===== config.mk =====
export PLATFORM = asap7
export DESIGN_NAME = cronometro_ctrl
export DESIGN_NICKNAME = d
export VERILOG_FILES = /design/src/rtl/cronometro_pkg.sv /design/src/rtl/debounce_sync.sv /design/src/rtl/cronometro_ctrl.sv
export SDC_FILE = /design/constraint.sdc
export NUM_CORES = 1
export LEC_CHECK = 0
export ABC_AREA = 1
export BUFFER_PORTS_ARGS = -buffer_cell BUFx4_ASAP7_75t_R
export CORE_MARGIN = 0.75
export CORE_UTILIZATION = 35
export CORNER = BC
export CTS_CLUSTER_SIZE = 16
export DETAILED_ROUTE_END_ITERATION = 8
export PLACE_DENSITY = 0.62
export SLEW_MARGIN = 20
export SYNTH_ARGS = -nofsm -noshare
export SYNTH_HDL_FRONTEND = slang
export SYNTH_HIERARCHICAL = 1
export SYNTH_MINIMUM_KEEP_SIZE = 0
export SYNTH_SLANG_ARGS = --single-unit

===== constraint.sdc =====
# times in ps, capacitances in fF
create_clock -name clk_2 -period 188 [get_ports clk_2]
set_clock_uncertainty 10 [all_clocks]
set_input_delay 18.8 -clock clk_2 [delete_from_list [all_inputs] [get_ports clk_2]]
set_output_delay 18.8 -clock clk_2 [all_outputs]
set_load 2 [all_outputs]

===== src/rtl/cronometro_pkg.sv =====
// Shared types and default timing constants for the stopwatch control front-end.
package cronometro_pkg;

    typedef enum logic [1:0] {
        CLEAR = 2'd0,
        HOLD  = 2'd1,
        RUN   = 2'd2,
        DONE  = 2'd3
    } estado_t;

    localparam int unsigned DIV_DEFAULT        = 50_000_000;
    localparam int unsigned DEB_CYCLES_DEFAULT = 500_000;

endpackage


===== src/rtl/debounce_sync.sv =====
// Two-flop synchronizer followed by a stable-count debouncer for one raw board input.
module debounce_sync
    import cronometro_pkg::*;
#(
    parameter int unsigned DEB_CYCLES = DEB_CYCLES_DEFAULT
) (
    input  logic clk_2,
    input  logic reset_n,
    input  logic raw_i,
    output logic clean_o
);

    localparam int unsigned   CW       = $clog2(DEB_CYCLES);
    localparam logic [CW-1:0] CNT_LAST = CW'(DEB_CYCLES - 1);

    logic          sync1_q;
    logic          sync2_q;
    logic          clean_q;
    logic          clean_d;
    logic [CW-1:0] cnt_q;
    logic [CW-1:0] cnt_d;

    // The clean level only moves after DEB_CYCLES consecutive disagreeing samples.
    always_comb begin
        clean_d = clean_q;
        cnt_d   = '0;
        if (sync2_q != clean_q) begin
            if (cnt_q == CNT_LAST) begin
                clean_d = sync2_q;
            end else begin
                cnt_d = cnt_q + 1'b1;
            end
        end
    end

    always_ff @(posedge clk_2) begin
        if (!reset_n) begin
            sync1_q <= 1'b0;
            sync2_q <= 1'b0;
            clean_q <= 1'b0;
            cnt_q   <= '0;
        end else begin
            sync1_q <= raw_i;
            sync2_q <= sync1_q;
            clean_q <= clean_d;
            cnt_q   <= cnt_d;
        end
    end

    assign clean_o = clean_q;

endmodule


===== src/rtl/cronometro_ctrl.sv =====
// Stopwatch control: conditioned inputs, run/hold/limit state machine and count-tick prescaler.
module cronometro_ctrl
    import cronometro_pkg::*;
#(
    parameter int unsigned DIV        = DIV_DEFAULT,
    parameter int unsigned DEB_CYCLES = DEB_CYCLES_DEFAULT
) (
    input  logic       clk_2,
    input  logic       reset_n,
    input  logic       btn_reset_i,
    input  logic       btn_run_i,
    input  logic       sw_dir_i,
    input  logic       at_limit_i,
    output logic       tick_o,
    output logic       clear_o,
    output logic       dir_o,
    output logic       running_o,
    output logic [1:0] state_o
);

    localparam int unsigned   PW         = $clog2(DIV);
    localparam logic [PW-1:0] PRESC_LAST = PW'(DIV - 1);

    logic          rst_clean;
    logic          run_clean;
    logic          dir_clean;
    logic          run_dly_q;
    logic          run_edge;
    estado_t       state_q;
    logic [PW-1:0] presc_q;
    logic          tick_q;

    debounce_sync #(.DEB_CYCLES(DEB_CYCLES)) u_deb_reset (
        .clk_2   (clk_2),
        .reset_n (reset_n),
        .raw_i   (btn_reset_i),
        .clean_o (rst_clean)
    );

    debounce_sync #(.DEB_CYCLES(DEB_CYCLES)) u_deb_run (
        .clk_2   (clk_2),
        .reset_n (reset_n),
        .raw_i   (btn_run_i),
        .clean_o (run_clean)
    );

    debounce_sync #(.DEB_CYCLES(DEB_CYCLES)) u_deb_dir (
        .clk_2   (clk_2),
        .reset_n (reset_n),
        .raw_i   (sw_dir_i),
        .clean_o (dir_clean)
    );

    assign run_edge = run_clean & ~run_dly_q;

    // The delayed copy always tracks, so a run edge seen during CLEAR is consumed there.
    always_ff @(posedge clk_2) begin
        if (!reset_n) begin
            state_q   <= HOLD;
            presc_q   <= '0;
            tick_q    <= 1'b0;
            run_dly_q <= 1'b0;
        end else begin
            run_dly_q <= run_clean;
            tick_q    <= 1'b0;
            if (rst_clean) begin
                state_q <= CLEAR;
                presc_q <= '0;
            end else begin
                case (state_q)
                    CLEAR: begin
                        state_q <= HOLD;
                        presc_q <= '0;
                    end
                    HOLD: begin
                        if (run_edge) state_q <= RUN;
                    end
                    RUN: begin
                        if (run_edge) begin
                            state_q <= HOLD;
                        end else if (presc_q == PRESC_LAST) begin
                            presc_q <= '0;
                            if (at_limit_i) state_q <= DONE;
                            else            tick_q  <= 1'b1;
                        end else begin
                            presc_q <= presc_q + 1'b1;
                        end
                    end
                    DONE: begin
                        if (run_edge) state_q <= RUN;
                    end
                    default: state_q <= HOLD;
                endcase
            end
        end
    end

    assign tick_o    = tick_q;
    assign clear_o   = (state_q == CLEAR);
    assign running_o = (state_q == RUN);
    assign state_o   = state_q;
    assign dir_o     = dir_clean;

endmodule


==> flow_summary.json, run 1 <==
{
  "finalSetupViolations": 0,
  "dieHeight_um": 16.9,
  "crit_slowest_cell": "DFFHQNx1",
  "grt_max_degree": 16,
  "final_cell_mix": "129 x NOR2x1, 96 x DFFHQNx1, 85 x BUFx3",
  "p_comb_share_pct": 4.1,
  "place_inst": 859,
  "port_buffers": 11,
  "core_area_um2": 233,
  "timing.final.ws_setup_ps": 2.99,
  "ys_seq_elements": 96,
  "synth_cell_types": 29,
  "area.sequential_um2": 28.0,
  "rr_worst_depth": 8,
  "finalCritPeriodShare_pct": 98.4,
  "cpPeakStageDelay_ps": 44,
  "clk_latency_ps": 51,
  "initial_utilization_pct": 35.7,
  "grt_first_pass_wirelength_um": 2160,
  "gp_congestion": 0.532,
  "worstPathArrival_ps": 217,
  "reg2reg_from": "presc_q[2]$_SDFFE_PP0P_",
  "required_ps": 220,
  "ctsLongestPathBuffers": 2,
  "antenna_cells": 0,
  "yosysTopAreaCell": "DFFHQNx1",
  "nets": 782,
  "worstSetupEndpointType": "flip-flop",
  "path_max_fanout": 10,
  "cp_top_family": "simple AND/OR/NAND/NOR gates",
  "hp-class": "input port to flip-flop",
  "ys.flop_type": "DFFHQNx1",
  "layout_min_cycle_time_ps": 185,
  "max-vdd-ir-drop_mv": 5.88,
  "cts_sinks": 96,
  "async_flop_share_pct": 0,
  "status": "completed",
  "synth-warning-count": 35,
  "num_vias": 5179,
  "tns_ps": 0,
  "vias_per_cell": 5.80,
  "rsz0062_at_grt": "yes",
  "power.switching_uw": 310,
  "hp-start": "at_limit_i",
  "ys_seq_area_share_pct": 33.7,
  "fillers": 1209,
  "drv_cap": 0,
  "fmax_mhz": 5400,
  "drc_errors": 0,
  "numCtsBuffers": 9,
  "wl_per_cell_um": 1.43,
  "syn_avg_cell_area_um2": 0.125,
  "die_w_um": 16.9,
  "reg2reg_slack_ps": 3,
  "p_leak_uw": 0.0631,
  "finish.utilization_pct": 42.1,
  "drtPass1Iterations": 3,
  "first_global_vias": 4966,
  "seqPwrFrac_pct": 54.1,
  "switching_share_pct": 21.8,
  "critical_path_class": "flip-flop to flip-flop",
  "track_usage_pct": 5.77,
  "path_cells": "NOR2x1, NAND2x2, NOR2x2, NAND3x1, NOR2x1, AOI21x1, BUFx6f, AND3x1",
  "syn_inst": 667,
  "die-area_um2": 286,
  "tritoncts": "built",
  "overflow": 0,
  "multiInputGateArea_um2": 49.7,
  "syn_to_final_growth_pct": 17.9,
  "min_path_cells": 5,
  "drt_wl_total_um": 1280,
  "io_pins": 12,
  "path_clk_slew_ps": 22,
  "p_int_uw": 1110,
  "synthTopCellsByArea": "DFFHQNx1 34%, NOR2x1 14%, NAND2x1 9.0%, NOR3x1 6.8%, INVx1 4.5%",
  "rows": 56,
  "maxSlewViolCount": 0,
  "hold_end": "tick_o$_SDFF_PP0_",
  "fin_cells": 893,
  "post-dp-hpwl_um": 1000,
  "post-place-ws_ps": 1.08,
  "p_clk_share_pct": 41.8,
  "drive_gt1_share_pct": 28.9,
  "netlist.area_leader.share_pct": 33.7,
  "hold_violations": 0,
  "final_common_cell": "NOR2x1",
  "h-tree-depth": 3,
  "synth_area_um2": 83.1,
  "cts_root_buf": "BUFx4",
  "synth_nets": 673,
  "slew_headroom_pct": 85.4,
  "critPathLaunchType": "flip-flop",
  "critPathMostFrequentCell": "NOR2x1",
  "cp.buffers_inverters": 1,
  "reg2reg_to": "presc_q[10]$_SDFFE_PP0P_",
  "powerDensity_nw_per_um2": 14500,
  "postRouteAntennaNets": 0,
  "drtIter0Drc": 30,
  "tightest_slew_ps": 46.7
}
-- tightest hold or removal path, cell delays in order --
cell and delay, ps:
BUFx2 10, BUFx4 16, BUFx2 12, INVx1 6, AND4x1 12
-- per-stage QoR --
| stage | total power (uW) | hold slack (ps) | area [um2] |
|---|---|---|---|
| 4_1_cts | 1430 | 0.742 | 97.5 |
| 6_report | 1420 | 1.47 | 98.0 |
| 2_1_floorplan | 833 | 7.87 | 83.5 |
| 5_1_grt | 1450 | 0.659 | 98.0 |
| 3_3_place_gp | 852 | 22.7 | 94.2 |
| 3_5_place_dp | 852 | 22.9 | 94.2 |
-- cells by family after synthesis --
kind of cell | count (synthesis) | share of synthesized area, %
buffers and inverters | 110 | 6.98
flip-flops | 96 | 33.7
AO/OA/AOI/OAI | 91 | 12.3
AND/OR/NAND/NOR | 350 | 43.2
XOR/XNOR | 20 | 3.86
-- sequential cells by signal, summed over array words and instances, names as in the netlist --
signal and flops:
u_deb_dir/sync1_q 1, presc_q 26, tick_o 1, u_deb_run/sync1_q 1, u_deb_run/sync2_q 1, u_deb_reset/sync2_q 1
u_deb_dir/cnt_q 19, u_deb_reset/cnt_q 19, u_deb_run/clean_o 1, state_o 2, u_deb_reset/sync1_q 1, u_deb_dir/sync2_q 1
u_deb_run/cnt_q 19, run_dly_q 1, u_deb_dir/clean_o 1, u_deb_reset/clean_o 1
-- final cells by class --
cell class,instances,share of cell area [%]
clock buffer,14,2.26
clock inverter,2,0.149
inverter,93,4.42
multi-input combinational,461,50.7
sequential,96,28.6
tap,112,3.33
timing repair buffer,115,10.6
-- per-layer routing --
metal | wire, um | global-route usage, %
M7 | 0 | 0
M4 | 35 | 1.63
M5 | 19 | 1.26
M2 | 579 | 13.3
M3 | 641 | 11.8
M6 | 0 | 0
-- worst max-delay path by stage --
stage	cells past startpoint	startpoint	to	slack (ps)
5_1_grt	8	presc_q[0]$_SDFFE_PP0P_	presc_q[7]$_SDFFE_PP0P_	-4
3_3_place_gp	9	u_deb_run/clean_o$_SDFFE_PN0P_	presc_q[25]$_SDFFE_PP0P_	3
3_5_place_dp	10	u_deb_run/clean_o$_SDFFE_PN0P_	presc_q[13]$_SDFFE_PP0P_	1
6_report	8	presc_q[2]$_SDFFE_PP0P_	presc_q[10]$_SDFFE_PP0P_	3
2_1_floorplan	7	u_deb_dir/cnt_q[0]$_SDFF_PP0_	u_deb_dir/cnt_q[13]$_SDFF_PP0_	-19
4_1_cts	3	state_o[0]$_SDFFE_PN1P_	clear_o	2
-- synth_stat cells, types with 2 or more instances --
cell,count
AOI211x1,4
BUFx6f,3
BUFx3,3
OR4x1,3
NOR2x1,131
XNOR2x2,2
AND2x2,26
OA21x2,10
AO21x1,16
NAND3x2,3
AOI21x1,31
INVx2,2
OA211x2,4
INVx4,4
NAND2x2,7
AND3x1,22
NAND3x1,15
NAND2x1,86
NOR2x2,6
OAI21x1,26
INVx1,86
AND4x1,12
NOR3x1,35
XOR2x2,18
OR3x2,3
DFFHQNx1,96
BUFx2,11
-- timing repair --
| action | in CTS | in global routing |
|---|---|---|
| endpoints found under the setup margin | 0 | 26 |
| hold buffers | 13 | 0 |
| resized for setup | 0 | 2 |
| endpoints found under the hold margin | 12 | 0 |
| setup buffers | 0 | 5 |
-- power by group through the flow --
stage	registers (uW)	clock network, uW	logic [uW]
finish	768	593	57.9
global route	769	625	60.8
CTS	769	604	57.7
detailed placement	800	0	51.8
global placement	800	0	51.6
floorplan	801	0	32.0
(Power assumes the default switching activity.)
==> run 2, diff against run 1 <==
==> constraint.sdc (replaced) <==
# times in ps, capacitances in fF
create_clock -name clk_2 -period 170 [get_ports clk_2]
set_clock_uncertainty 10 [all_clocks]
set_input_delay 17 -clock clk_2 [delete_from_list [all_inputs] [get_ports clk_2]]
set_output_delay 17 -clock clk_2 [all_outputs]
set_load 2 [all_outputs]
==> flow_summary.json, run 2 (synthesis results as in run 1) <==
{
  "port_buffers": 11,
  "num_vias": 5660,
  "grt_first_pass_wirelength_um": 2350,
  "grtUsagem4_pct": 1.62,
  "status": "finished with violations",
  "path_cells": "NOR2x2, NAND2x2, NOR2x2, NAND3x1, NOR2x1, AOI21x1, BUFx6f, AND3x1",
  "rsz0062_at_grt": "yes",
  "slew_headroom_pct": 86.6,
  "critPathMostFrequentCell": "NOR2x2",
  "cts_sinks": 96,
  "critPathLaunchType": "flip-flop",
  "track_usage_pct": 6.23,
  "multiInputGateArea_um2": 51.8,
  "p_int_uw": 1210,
  "fmax_mhz": 5360,
  "final_common_cell": "BUFx3",
  "violations": "negative setup slack",
  "maxSlewViolCount": 0,
  "fillers": 1224,
  "rows": 56,
  "tritoncts": "built",
  "crit_slowest_cell": "DFFHQNx1",
  "syn_to_final_growth_pct": 32.3,
  "path_clk_slew_ps": 23,
  "path_max_fanout": 5,
  "final_cell_mix": "169 x BUFx3, 116 x NOR2x1, 92 x DFFHQNx1",
  "power.switching_uw": 361,
  "seqPwrFrac_pct": 54.0,
  "hold_violations": 0,
  "postRouteAntennaNets": 0,
  "cp.buffers_inverters": 1,
  "hp-class": "input port to flip-flop",
  "drc_errors": 0,
  "dieHeight_um": 16.9,
  "layout_min_cycle_time_ps": 187,
  "worstSetupEndpointType": "flip-flop",
  "gp_congestion": 0.541,
  "regMostFlops": "presc_q",
  "drtIter0Drc": 82,
  "ctsLongestPathBuffers": 2,
  "finalSetupViolations": 40,
  "cts_root_buf": "BUFx4",
  "post-dp-hpwl_um": 1060,
  "required_ps": 202,
  "grt_max_degree": 17,
  "clk_latency_ps": 52,
  "tns_ps": -283,
  "antenna_cells": 0,
  "die_w_um": 16.9,
  "area.sequential_um2": 28.1,
  "critical_path_class": "flip-flop to flip-flop",
  "numCtsBuffers": 9,
  "h-tree-depth": 3,
  "drtPass1Iterations": 2,
  "finish.utilization_pct": 47.3,
  "grt_use_m3_pct": 12.8,
  "die-area_um2": 286,
  "tightest_slew_ps": 42.9,
  "max-vdd-ir-drop_mv": 8.45,
  "m2_usage_pct": 14.5,
  "nets": 880,
  "initial_utilization_pct": 35.7,
  "drv_cap": 0,
  "io_pins": 12,
  "overflow": 0,
  "grt-busiest-layer": "M2",
  "cp_top_family": "simple AND/OR/NAND/NOR gates",
  "p_clk_share_pct": 40.9,
  "timing.final.ws_setup_ps": -16.5,
  "p_comb_share_pct": 5.0,
  "drive_gt1_share_pct": 41.1,
  "worstPathArrival_ps": 219,
  "cpPeakStageDelay_ps": 47,
  "powerDensity_nw_per_um2": 14300,
  "switching_share_pct": 23.0,
  "wl_per_cell_um": 1.39,
  "drt_wl_total_um": 1380,
  "p_leak_uw": 0.0796,
  "core_area_um2": 233,
  "finalCritPeriodShare_pct": 110,
  "largest_reg_flops": 26,
  "first_global_vias": 5586,
  "vias_per_cell": 5.71
}
[run 2: cell count changes in the layout (fill, tap and decap cells not counted), sizes merged]
cell	delta
BUF	+97
CKINVDC	+1
[run 2: stage by stage]
step	worst slack (ps)	std cells	hold slack [ps]	cell area (um2)	power, uW
2_1_floorplan	-36.9	667	6.07	83.6	921
3_3_place_gp	-23.8	931	23.0	101	946
3_5_place_dp	-26.8	931	22.9	101	946
4_1_cts	-12.7	972	0.942	106	1580
5_1_grt	-21.8	991	2.09	110	1610
6_report	-16.5	991	3.36	110	1570
[run 2: area by class of cell]
cell class | count | share of cell area, %
flip-flops and latches | 96 | 25.5
repair buffers | 213 | 18.0
multi-input cells | 461 | 47.1
well taps | 112 | 2.97
inverters | 93 | 4.10
clock inverters | 3 | 0.451
clock buffers | 13 | 1.84
[run 2: path summary, 6_finish.rpt]
path                                     start                              to  slack (ps)  cells past startpoint
setup / recovery       presc_q[0]$_SDFFE_PP0P_         presc_q[7]$_SDFFE_PP0P_         -17                      8
setup reg to reg       presc_q[0]$_SDFFE_PP0P_         presc_q[7]$_SDFFE_PP0P_         -17                      8
hold / removal                         reset_n  u_deb_run/clean_o$_SDFFE_PN0P_           3                      5
hold reg to reg   u_deb_dir/sync1_q$_SDFF_PN0_    u_deb_dir/sync2_q$_SDFF_PN0_          21                      1
[run 2: timing repair]
action / 4_1_cts / 5_1_grt
resized for setup: 29 / 39
setup endpoints to repair: 34 / 78
gates cloned: 0 / 3
pin swaps: 15 / 34
setup buffers: 11 / 21
hold buffers: 14 / 0
endpoints found under the hold margin: 13 / 0
[run 2: power groups by stage]
stage	Combinational, uW	Clock [uW]	Sequential [uW]
final	79.3	644	850
after global routing	83.4	678	850
after CTS	74.2	658	850
after detailed placement	61.0	0	885
after global placement	60.9	0	885
after floorplan	35.4	0	886
[run 2: worst reg2reg max path: cells and delay by family (launching register included)]
| family | cells | stage delay [ps] |
|---|---|---|
| AO/OA/AOI/OAI | 1 | 17 |
| buffers and inverters | 1 | 18 |
| flip-flops | 1 | 47 |
| AND/OR/NAND/NOR | 6 | 86 |
[run 2: per-layer routing]
metal	part of all wire [%]	routed length (um)
M6	0	0
M3	51	709
M5	1.3	18
M2	44	613
M4	3.0	41
M7	0	0
==> run 3, diff against run 2 <==
--- a/config.mk
+++ b/config.mk
@@ -5,14 +5,15 @@
 export SDC_FILE = /design/constraint.sdc
 export NUM_CORES = 1
 export LEC_CHECK = 0
-export ABC_AREA = 1
+export ABC_AREA = 0
 export BUFFER_PORTS_ARGS = -buffer_cell BUFx4_ASAP7_75t_R
 export CORE_MARGIN = 0.75
 export CORE_UTILIZATION = 35
 export CORNER = BC
 export CTS_CLUSTER_SIZE = 16
 export DETAILED_ROUTE_END_ITERATION = 8
-export PLACE_DENSITY = 0.62
+export GPL_TIMING_DRIVEN = 0
+export PLACE_DENSITY = 0.6
 export SLEW_MARGIN = 20
 export SYNTH_ARGS = -nofsm -noshare
 export SYNTH_HDL_FRONTEND = slang
==> constraint.sdc (replaced) <==
# times in ps, capacitances in fF
create_clock -name clk_2 -period 190 [get_ports clk_2]
set_clock_uncertainty 10 [all_clocks]
set_input_delay 19 -clock clk_2 [delete_from_list [all_inputs] [get_ports clk_2]]
set_output_delay 19 -clock clk_2 [all_outputs]
set_load 2 [all_outputs]
==> flow_summary.json, run 3 <==
{
  "status": "finished with violations",
  "violations": "negative setup slack",
  "finalSetupViolations": 60,
  "tritoncts": "built",
  "io_pins": 12,
  "ctsLongestPathBuffers": 2,
  "overflow": 0,
  "rsz0062_at_grt": "yes",
  "ys_seq_area_share_pct": 41.7,
  "finish.utilization_pct": 44.3,
  "cts_root_buf": "BUFx4",
  "drc_errors": 0,
  "largest_reg_flops": 26,
  "worstPathArrival_ps": 245,
  "power.switching_uw": 309,
  "yosysMostFrequentCell": "DFFHQNx1",
  "ys_seq_elements": 96,
  "slew_headroom_pct": 77.4,
  "post-place-ws_ps": -37.0,
  "postRouteAntennaNets": 0,
  "final_common_cell": "DFFHQNx1",
  "syn_to_final_growth_pct": 25.6,
  "finalCritPeriodShare_pct": 112,
  "die_w_um": 15.4,
  "nets": 594,
  "rows": 51,
  "regMostFlops": "presc_q",
  "fmax_mhz": 4710,
  "p_leak_uw": 0.0644,
  "syn_inst": 478,
  "p_comb_share_pct": 4.3,
  "synth_nets": 484,
  "synth_cell_types": 35,
  "first_global_vias": 4430,
  "synth_common_cells": "96 x DFFHQNx1, 38 x OAI21x1, 33 x AND2x2",
  "drv_cap": 0,
  "p_clk_share_pct": 38.8,
  "netlist.area_leader.share_pct": 41.7,
  "reg2reg_from": "presc_q[4]$_SDFFE_PP0P_",
  "final_cell_mix": "89 x DFFHQNx1, 56 x BUFx3, 38 x OAI21x1",
  "critPathLaunchType": "flip-flop",
  "core_area_um2": 190,
  "num_vias": 4689,
  "die-area_um2": 236,
  "seqPwrFrac_pct": 57.0,
  "yosysTopAreaCell": "DFFHQNx1",
  "cts_sinks": 96,
  "numCtsBuffers": 9,
  "max-vdd-ir-drop_mv": 4.67,
  "switching_share_pct": 23.2,
  "syn_avg_cell_area_um2": 0.141,
  "drt_wl_total_um": 1220,
  "grt_first_pass_wirelength_um": 2020,
  "async_flop_share_pct": 0,
  "maxSlewViolCount": 0,
  "grt_max_degree": 17,
  "required_ps": 223,
  "critical_path_class": "flip-flop to flip-flop",
  "worstSetupEndpointType": "flip-flop",
  "synth-warning-count": 35,
  "h-tree-depth": 3,
  "tightest_slew_ps": 72.4,
  "synth_area_um2": 67.2,
  "p_int_uw": 1020,
  "post-dp-hpwl_um": 730,
  "hp-class": "input port to flip-flop",
  "timing.final.ws_setup_ps": -22.4,
  "layout_min_cycle_time_ps": 212,
  "drtIter0Drc": 74,
  "antenna_cells": 0,
  "wl_per_cell_um": 1.75,
  "critPathLaunch": "presc_q[4]$_SDFFE_PP0P_",
  "clk_latency_ps": 50,
  "path_clk_slew_ps": 23,
  "path_max_fanout": 6,
  "powerDensity_nw_per_um2": 15800,
  "drtPass1Iterations": 3,
  "gp_congestion": 0.523,
  "vias_per_cell": 6.75,
  "hold_violations": 0,
  "initial_utilization_pct": 35.3,
  "port_buffers": 11,
  "hp-start": "reset_n",
  "ys.flop_type": "DFFHQNx1",
  "synthTopCellsByArea": "DFFHQNx1 42%, OAI21x1 6.6%, OR4x1 4.6%, XOR2x2 4.5%, OA211x2 4.5%",
  "drive_gt1_share_pct": 45.2,
  "dieHeight_um": 15.4,
  "track_usage_pct": 6.60
}
-- run 3: repair_timing --
action,CTS,global route
setup endpoints to repair,72,78
hold buffers,14,0
pin swaps,61,29
gates cloned,8,0
resized for setup,37,23
setup buffers,56,16
endpoints found under the hold margin,11,0
-- run 3: logic make-up (layout without fill, tap and decap cells) --
family,count (synthesis),after routing,synth area share (%)
AND/OR/NAND/NOR,216,216,30.7
XOR/XNOR,24,24,5.75
flip-flops,96,96,41.7
AO/OA/AOI/OAI,90,93,15.8
buffers and inverters,52,164,6.05
-- run 3: cell type report --
cell class	instances	area [um2]
Fill cell	899	106
Multi-Input combinational cell	333	37.0
Sequential cell	96	28.1
Timing Repair Buffer	101	10.3
Tap cell	102	2.97
Buffer	17	2.71
Clock buffer	11	1.59
Inverter	30	1.34
Clock inverter	5	0.423
-- run 3: per-stage QoR --
step | cell area (um2) | hold slack, ps | total power (uW) | cells | setup TNS (ps)
3_5_place_dp | 71.6 | 28.6 | 831 | 591 | -1398
4_1_cts | 82.3 | 6.84 | 1340 | 684 | -863
2_1_floorplan | 67.5 | 4.72 | 820 | 478 | -839
3_3_place_gp | 71.6 | 28.6 | 831 | 591 | -1330
5_1_grt | 84.4 | 5.91 | 1370 | 695 | -829
6_report | 84.4 | 7.26 | 1330 | 695 | -575
-- run 3: path summary, 6_finish.rpt --
kind / end / cells after the start / slack, ps
setup reg to reg: presc_q[20]$_SDFFE_PP0P_ / 6 / -22
hold / removal: u_deb_reset/sync1_q$_SDFF_PN0_ / 4 / 7
setup / recovery: presc_q[20]$_SDFFE_PP0P_ / 6 / -22
hold reg to reg: u_deb_dir/sync2_q$_SDFF_PN0_ / 2 / 30
-- run 3: per-layer routing --
layer / global-route usage [%] / up-vias / wire length (um)
M2: 15.2 / 2577 / 513
M7: 0 / - / 0
M6: 0 / 0 / 0
M1: - / 1938 / -
M4: 2.12 / 16 / 68
M5: 1.25 / 0 / 16
M3: 13.5 / 158 / 616
-- run 3: critical path, stage by stage (launching register included) --
cell and delay (ps):
DFFHQNx1 42, OR5x1 46, OR2x6 26, BUFx12f 15
OR4x1 27, XOR2x2 24, AND2x2 14
-- run 3: power groups by stage --
stage | Clock (uW) | Combinational [uW] | Sequential, uW
5_1_grt | 548 | 60.0 | 760
6_report | 517 | 57.2 | 760
3_5_place_dp | 0 | 39.2 | 792
4_1_cts | 527 | 55.1 | 760
2_1_floorplan | 0 | 28.1 | 792
3_3_place_gp | 0 | 39.0 | 792
